<file path="src/rtl/ila_readout_pkg.sv">
// Shared types and width helpers for the ILA readout sequencer.
// The datapath reuses NWORDS/SEL_W so its slice mux width always agrees with the sequencer.
package ila_readout_pkg;

    typedef enum logic [2:0] {
        ST_IDLE  = 3'd0,
        ST_FETCH = 3'd1,
        ST_WAIT  = 3'd2,
        ST_OUT   = 3'd3,
        ST_DONE  = 3'd4
    } state_t;

    function automatic int ceil_div(input int num, input int den);
        return (num + den - 1) / den;
    endfunction

    function automatic int calc_nwords(input int signal_w, input int data_w);
        int n;
        n = ceil_div(signal_w, data_w);
        return (n < 1) ? 1 : n;
    endfunction

    // Select/counter width, never narrower than one bit.
    function automatic int calc_sel_w(input int nvals);
        return (nvals <= 1) ? 1 : $clog2(nvals);
    endfunction

endpackage

</file>
<file path="src/rtl/ila_readout_ctrl.sv">
// Walks every stored sample and slice, waits RD_LAT, then offers each word on valid/ready.
// Not pipelined: one word per 2+RD_LAT cycles; a word holds in OUT until accepted.
module ila_readout_ctrl
    import ila_readout_pkg::*;
#(
    parameter int DATA_W   = 32,
    parameter int SIGNAL_W = 64,
    parameter int BUFFER_W = 4,
    parameter int RD_LAT   = 2,
    localparam int NWORDS  = calc_nwords(SIGNAL_W, DATA_W),
    localparam int SEL_W   = calc_sel_w(NWORDS)
) (
    input  logic                clk_i,
    input  logic                arst_i,
    input  logic                cke_i,
    input  logic                start_i,
    input  logic                abort_i,
    input  logic [BUFFER_W-1:0] samples_i,
    output logic [BUFFER_W-1:0] index_o,
    output logic [SEL_W-1:0]    value_select_o,
    input  logic [DATA_W-1:0]   value_i,
    output logic [DATA_W-1:0]   m_data_o,
    output logic                m_valid_o,
    input  logic                m_ready_i,
    output logic                m_sol_o,
    output logic                m_last_o,
    output logic [BUFFER_W-1:0] count_o,
    output logic                busy_o,
    output logic                done_o
);

    localparam int CNT_W = calc_sel_w(RD_LAT);

    state_t           state;
    state_t           state_nxt;
    logic [CNT_W-1:0] wait_cnt;
    logic             sel_at_max;
    logic             idx_at_max;
    logic             wait_over;

    assign sel_at_max = (value_select_o == SEL_W'(NWORDS - 1));
    assign idx_at_max = (index_o == (count_o - BUFFER_W'(1)));
    assign wait_over  = (wait_cnt == CNT_W'(RD_LAT - 1));

    assign m_valid_o = (state == ST_OUT);
    assign m_sol_o   = (state == ST_OUT) && (value_select_o == '0);
    assign m_last_o  = (state == ST_OUT) && sel_at_max && idx_at_max;
    assign busy_o    = (state != ST_IDLE);
    assign done_o    = (state == ST_DONE);

    always_ff @(posedge clk_i or posedge arst_i) begin
        if (arst_i) begin
            state <= ST_IDLE;
        end else if (cke_i) begin
            state <= state_nxt;
        end
    end

    always_comb begin
        state_nxt = state;
        if (abort_i) begin
            state_nxt = ST_IDLE;
        end else begin
            case (state)
                ST_IDLE:  if (start_i) state_nxt = (samples_i == '0) ? ST_DONE : ST_FETCH;
                ST_FETCH: state_nxt = ST_WAIT;
                ST_WAIT:  if (wait_over) state_nxt = ST_OUT;
                ST_OUT:   if (m_ready_i) state_nxt = (sel_at_max && idx_at_max) ? ST_DONE : ST_FETCH;
                ST_DONE:  state_nxt = ST_IDLE;
                default:  state_nxt = ST_IDLE;
            endcase
        end
    end

    // Address is registered so it stays stable for the whole FETCH/WAIT window.
    always_ff @(posedge clk_i or posedge arst_i) begin
        if (arst_i) begin
            index_o        <= '0;
            value_select_o <= '0;
            count_o        <= '0;
            wait_cnt       <= '0;
            m_data_o       <= '0;
        end else if (cke_i) begin
            if (abort_i) begin
                index_o        <= '0;
                value_select_o <= '0;
                wait_cnt       <= '0;
            end else begin
                case (state)
                    ST_IDLE: begin
                        if (start_i) begin
                            count_o        <= samples_i;
                            index_o        <= '0;
                            value_select_o <= '0;
                        end
                    end
                    ST_FETCH: wait_cnt <= '0;
                    ST_WAIT: begin
                        wait_cnt <= wait_cnt + CNT_W'(1);
                        if (wait_over) m_data_o <= value_i;
                    end
                    ST_OUT: begin
                        if (m_ready_i) begin
                            if (!sel_at_max) begin
                                value_select_o <= value_select_o + SEL_W'(1);
                            end else if (!idx_at_max) begin
                                value_select_o <= '0;
                                index_o        <= index_o + BUFFER_W'(1);
                            end else begin
                                value_select_o <= '0;
                                index_o        <= '0;
                            end
                        end
                    end
                    ST_DONE: begin
                        index_o        <= '0;
                        value_select_o <= '0;
                    end
                    default: ;
                endcase
            end
        end
    end

endmodule

</file>
<file path="config.mk">
export PLATFORM = ihp-sg13g2
export DESIGN_NAME = ila_readout_ctrl
export DESIGN_NICKNAME = d
export VERILOG_FILES = /design/src/rtl/ila_readout_pkg.sv /design/src/rtl/ila_readout_ctrl.sv
export SDC_FILE = /design/constraint.sdc
export NUM_CORES = 1
export LEC_CHECK = 0
export CORE_UTILIZATION = 61
export DETAILED_ROUTE_END_ITERATION = 12
export DONT_BUFFER_PORTS = 1
export PLACE_DENSITY = 0.79
export SLEW_MARGIN = 15
export SYNTH_ARGS = -nofsm -noshare
export SYNTH_HDL_FRONTEND = slang
export SYNTH_SLANG_ARGS = --single-unit
</file>
<file path="constraint.sdc">
create_clock -name clk_i -period 1.5 [get_ports clk_i]
set_input_delay 0.075 -clock clk_i [delete_from_list [all_inputs] [get_ports clk_i]]
set_output_delay 0.075 -clock clk_i [all_outputs]
set_load 0.01 [all_outputs]
</file>
==> out/qor.txt, run 1 <==
finished layout cell area = 4590 sq um
core box area = 5950 sq um
Clock Latency Late Sink = 0.22 ns
Yosys top cell area share = 57.5%
Setup crit start kind = flop
Die Width = 114 um
final count of negative-setup-slack endpoints = 0
Max Slew Vio Count = 0
Vias = 1509
root buffer cell = buf_4
Initial Util = 64.5%
maxcap violations = 0
crit path time final = 1.36 ns
Ys Warns = 1
TritonCTS buffer count = 9
post-synthesis sequential area ratio = 57.5%
placed cells = 181
simple-gate area share of the yosys netlist = 12.2%
part of the cycle the worst path needs = 90.9%
worst hold path type = input port to flop
Area after DPL = 3820 sq um
area leader, netlist = dfrbpq_1
1st-pass router iterations = 4
mux contribution to synthesized area = 17.6%
well-tap cell count = 0
vias in the first global route = 1614
Worst slew margin = 86.8%
worst-case clock skew = 0.00292 ns
DR WL Metal3 = 3.21 mm
# nets final = 272
htree depth = 3
number of routed nets with antenna violations = 0
P per Cell Area = 767 nW/um^2
Clock transition at path regs = 0.05 ns
Clock Path Buffers = 2
clock power share = 13.9%
row count = 20
first-pass GRT wire length = 11.7 mm
Switch Pwr = 804 uW
Syn Inst Count = 172
cell area after synthesis = 3840 sq um
routability cong. = 0.538
critical path class = flop to flop
Port Buffers = 0
largest net degree at the start of global routing = 9
Iter 0 DRT Violations = 123
Logic pwr share = 17.8%
gr usage total = 8.39%
main combinational cell family by area after synthesis = multiplexers
Yosys reg bits = 45
I/O pin total = 88
Die Ht = 114 um
fmax = 734 MHz
vias per cell = 6.53
DRT Metal2 WL = 4.33 mm
Critical Path AT = 1.47 ns
fraction of layout cells with a size suffix above 1 = 9.96%
sw frac = 22.9%
xor-xnor portion of the synthesized cell area = 0.757%
HPWL Detailed = 5.64 mm
DRC Markers = 0
Sequential Power Share = 68.3%
largest cells by area after synthesis = dfrbpq_1 57%, mux2_1 16%, o21ai_1 3.1%, buf_8 2.5%, a21o_1 2.0%
max-fanout violation count = 0
antenna violations before repair = 0
Routed wire per std cell = 33.1 um
CP required = 1.61 ns
CP endpoint kind = flop
Worst Max-Slew Pin Slew = 0.332 ns
final total power = 3.52 mW
internal power = 2.71 mW
final wirelength = 7.64 mm
Metal4 routed WL = 99 um
status = complete, no violations
Final Hold Fails = 0
Post-Synthesis Net Count = 214
worst ir drop on vdd = 0.00742 V
Distinct cells, synth = 33
non-filler cells, final = 231
Core Util, Final = 77.1%
Pleak = 124 nW
mean post-synth cell area = 22.3 sq um
die area = 13100 sq um
RSZ-0062 raised after global routing = no
most frequent cells in the layout = 45 x dfrbpq_1, 38 x dlygate4sd3_1, 34 x mux2_1
antenna fix cells = 0
# clock sinks = 45
CP max FO = 8
most common cell after layout, fill and taps aside = dfrbpq_1
CTS tree = built
post-synthesis compound-gate area fraction = 7.05%
setup TNS = 0 ns
total global routing overflow = 0
post_cts resized = 0
Layout Area Growth over Synthesis = 19.6%
==> stage by stage <==
stage,hold slack [ns],worst slack (ns)
final,0.0402,0.137
after global placement,0.155,0.286
after CTS,0.0273,0.146
after detailed placement,0.162,0.223
after global routing,0.0185,0.0344
after floorplan,0.147,0.334
==> registers in the layout, summed over array words and instances, names as in the netlist <==
name            cells
wait_cnt            1
count_o             4
m_data_o           32
value_select_o      1
state               3
index_o             4
==> synthesized netlist by cell type <==
master	instances
nand2b_1	6
buf_2	1
nand2_2	1
nor2_2	1
nor4_1	1
nor3_1	6
a21o_1	6
a21oi_1	6
and2_1	3
or2_2	2
a22oi_1	2
nand4_1	3
and3_1	1
nand3_1	3
nor4_2	1
mux2_1	34
mux2_2	3
or2_1	1
o21ai_1	13
nor2_1	4
nor2b_2	1
and4_1	1
or4_1	1
buf_8	4
dfrbpq_1	45
xnor2_1	1
or3_1	1
nand3b_1	1
xor2_1	1
inv_1	7
buf_16	1
nand2_1	7
nor2b_1	3
==> per-layer routing <==
metal / GRT usage (%) / vias to the layer above / share of wire (%)
Metal1: - / 759 / -
Metal2: 22.6 / 726 / 57
Metal3: 12.2 / 24 / 42
Metal4: 0 / 0 / 1.3
Metal5: 0 / - / 0
==> final timing paths <==
kind                              start            to  slack [ns]  cells past startpoint
setup / recovery               state[1]      wait_cnt        0.14                      7
hold / removal                  abort_i      state[1]        0.04                      3
setup reg to reg               state[1]      wait_cnt        0.14                      7
hold reg to reg            m_data_o[22]  m_data_o[22]        0.36                      1
max in group asynchronous        arst_i  m_data_o[26]        0.99                      3
min in group asynchronous        arst_i   m_data_o[6]        0.08                      1
==> power by group through the flow <==
stage | registers, mW | clock network (mW) | logic (mW)
after floorplan | 2.33 | 0 | 0.489
after CTS | 2.41 | 0.490 | 0.622
after global placement | 2.42 | 0 | 0.508
after detailed placement | 2.43 | 0 | 0.545
after global routing | 2.45 | 0.543 | 0.687
final | 2.40 | 0.488 | 0.625
==> area by class of cell <==
class | instances | area, sq um
multi-input combinational | 114 | 1440
timing repair buffer | 53 | 753
sequential | 45 | 2200
fill | 219 | 1360
clock inverter | 3 | 16.3
clock buffer | 9 | 131
inverter | 7 | 38.1
==> critical path, cell delays in order (launching register included) <==
cell           delay [ns]
dfrbpq_1             0.27
nor2b_2              0.16
nand2_2              0.07
mux2_2               0.14
o21ai_1              0.10
nand2b_1             0.09
o21ai_1              0.05
dlygate4sd3_1        0.38
==> what timing repair did <==
action / CTS / global route
endpoints found under the hold margin: 38 / 0
setup buffers: 0 / 0
hold buffers: 38 / 0
==> cells by family (layout without fill, tap and decap cells) <==
logic type | count (synthesis) | count (layout)
and+or+nand+nor | 48 | 48
DFF | 45 | 45
muxes | 37 | 37
AOI/OAI and AO/OA | 27 | 27
buffers and inverters | 13 | 72
xor gates and xnor gates | 2 | 2
No activity file was read; power rests on OpenSTA's default activity.
==> run 2: changes to the inputs <==
- RECOVER_POWER: unset -> 50
==> run 2 against run 1 <==
- non-clock buffer count unchanged
- clock skew about the same
- sequential power about the same
- maximum frequency decreased by 0.22%
- register-to-register slack about the same
- clock power about the same
- worst hold slack about the same
- combinational power about the same
- via count decreased by 0.33%
- final area about the same
- critical path type unchanged
- critical endpoint unchanged
- largest cell class unchanged
- largest power group unchanged
==> out/qor.txt, run 2 (synthesized netlist as in run 1, its figures left out) <==
status = complete, no violations
Port Buffers = 0 (unchanged)
Clock transition at path regs = 0.05 ns (about the same)
Worst Max-Slew Pin Slew = 0.330 ns (-0.00147 ns)
setup TNS = 0 ns (unchanged)
vias per cell = 6.51 (-0.33%)
number of routed nets with antenna violations = 0 (unchanged)
TritonCTS buffer count = 9 (unchanged)
FF-to-FF Start = state[1]
critical path class = flop to flop
worst ir drop on vdd = 0.00742 V (about the same)
Core Util, Final = 77.0% (about the same)
maxcap violations = 0 (unchanged)
row count = 20 (unchanged)
placed cells = 181 (unchanged)
fraction of layout cells with a size suffix above 1 = 9.09% (-0.87 points)
# nets final = 272 (unchanged)
Hold Path Origin = abort_i
RSZ-0062 raised after global routing = no
fmax = 732 MHz (-0.22%)
part of the cycle the worst path needs = 91.1% (+0.20 points)
CTS tree = built
DRC Markers = 0 (unchanged)
die area = 13100 sq um (unchanged)
register name with the most flops = m_data_o
htree depth = 3 (unchanged)
Layout Area Growth over Synthesis = 19.5% (about the same)
finished layout cell area = 4580 sq um (about the same)
Worst slew margin = 86.8% (about the same)
most common cell after layout, fill and taps aside = dfrbpq_1
final count of negative-setup-slack endpoints = 0 (unchanged)
non-filler cells, final = 231 (unchanged)
worst hold path type = input port to flop
vias in the first global route = 1614 (unchanged)
antenna violations before repair = 0 (unchanged)
# clock sinks = 45 (unchanged)
core box area = 5950 sq um (unchanged)
Pleak = 124 nW (-0.11%)
final wirelength = 7.65 mm (about the same)
final setup margin = 0.134 ns (-0.00297 ns)
P per Cell Area = 767 nW/um^2 (about the same)
crit path time final = 1.37 ns (+0.00297 ns)
max-fanout violation count = 0 (unchanged)
total global routing overflow = 0 (unchanged)
max reg flops = 32 (unchanged)
largest net degree at the start of global routing = 9 (unchanged)
most frequent cells in the layout = 45 x dfrbpq_1, 38 x dlygate4sd3_1, 34 x mux2_1
gr usage total = 8.39% (unchanged)
biggest regs = m_data_o: 32 flops, count_o: 4 flops, index_o: 4 flops
Critical Path AT = 1.47 ns (about the same)
worst-case clock skew = 0.00269 ns (-0.000222 ns)
CP required = 1.61 ns (about the same)
antenna fix cells = 0 (unchanged)
root buffer cell = buf_4
Area after DPL = 3820 sq um (unchanged)
Die Ht = 114 um (unchanged)
HPWL Detailed = 5.64 mm (unchanged)
first-pass GRT wire length = 11.7 mm (unchanged)
Max Slew Vio Count = 0 (unchanged)
final total power = 3.51 mW (about the same)
worst slack, placed = 0.223 ns (unchanged)
Critical path origin = state[1]
1st-pass router iterations = 4 (unchanged)
Routed wire per std cell = 33.1 um (about the same)
Setup crit start kind = flop
well-tap cell count = 0 (unchanged)
Fin Hold WS = 0.0400 ns (-0.000136 ns)
CP max FO = 8 (unchanged)
routability cong. = 0.538 (unchanged)
Die Width = 114 um (unchanged)
Vias = 1504 (-0.33%)
Final Hold Fails = 0 (unchanged)
Initial Util = 64.5% (unchanged)
post-CTS setup buffer count = 0 (unchanged)
CP endpoint kind = flop
Clock Latency Late Sink = 0.22 ns (about the same)
Iter 0 DRT Violations = 109 (-11%)
I/O pin total = 88 (unchanged)
post_cts resized = 0 (unchanged)
Clock Path Buffers = 2 (unchanged)
[run 2: cell types whose count changed in the layout (fill, tap and decap cells not counted)]
cell   delta
buf_1     +2
buf_2     -2
[run 2: final cells by class]
cell class,instances,area (sq um)
Sequential cell,45,2200
Multi-Input combinational cell,114,1440
Fill cell,221,1370
Timing Repair Buffer,53,749
Clock buffer,9,131
Inverter,7,38.1
Clock inverter,3,16.3
[run 2: repair_timing]
action / CTS / global route
hold buffers: 38 / 0
endpoints found under the hold margin: 38 / 0
endpoints found under the setup margin: 0 / 0
[run 2: path summary, 6_finish.rpt]
check                               end  cells after the start  slack (ns)
setup / recovery               wait_cnt                      7        0.13
hold / removal                 state[1]                      3        0.04
setup reg to reg               wait_cnt                      7        0.13
hold reg to reg            m_data_o[22]                      1        0.36
max in group asynchronous  m_data_o[23]                      3        0.92
min in group asynchronous  m_data_o[12]                      1        0.08
[run 2: critical path: stages, from the launching register on]
cell,delay [ns]
dfrbpq_1,0.27
nor2b_2,0.16
nand2_2,0.07
mux2_2,0.14
o21ai_1,0.10
nand2b_1,0.09
o21ai_1,0.05
dlygate4sd3_1,0.38
[run 2: power by group]
group / internal, mW / switching [mW]
clock: 0.227 / 0.260
sequential: 2.12 / 0.285
combinational: 0.367 / 0.257
[run 2: routing by layer]
layer,vias up,wire length (um),track usage (%)
Metal5,-,0,0
Metal3,26,3210,12.2
Metal1,760,-,-
Metal2,718,4330,22.6
Metal4,0,104,0
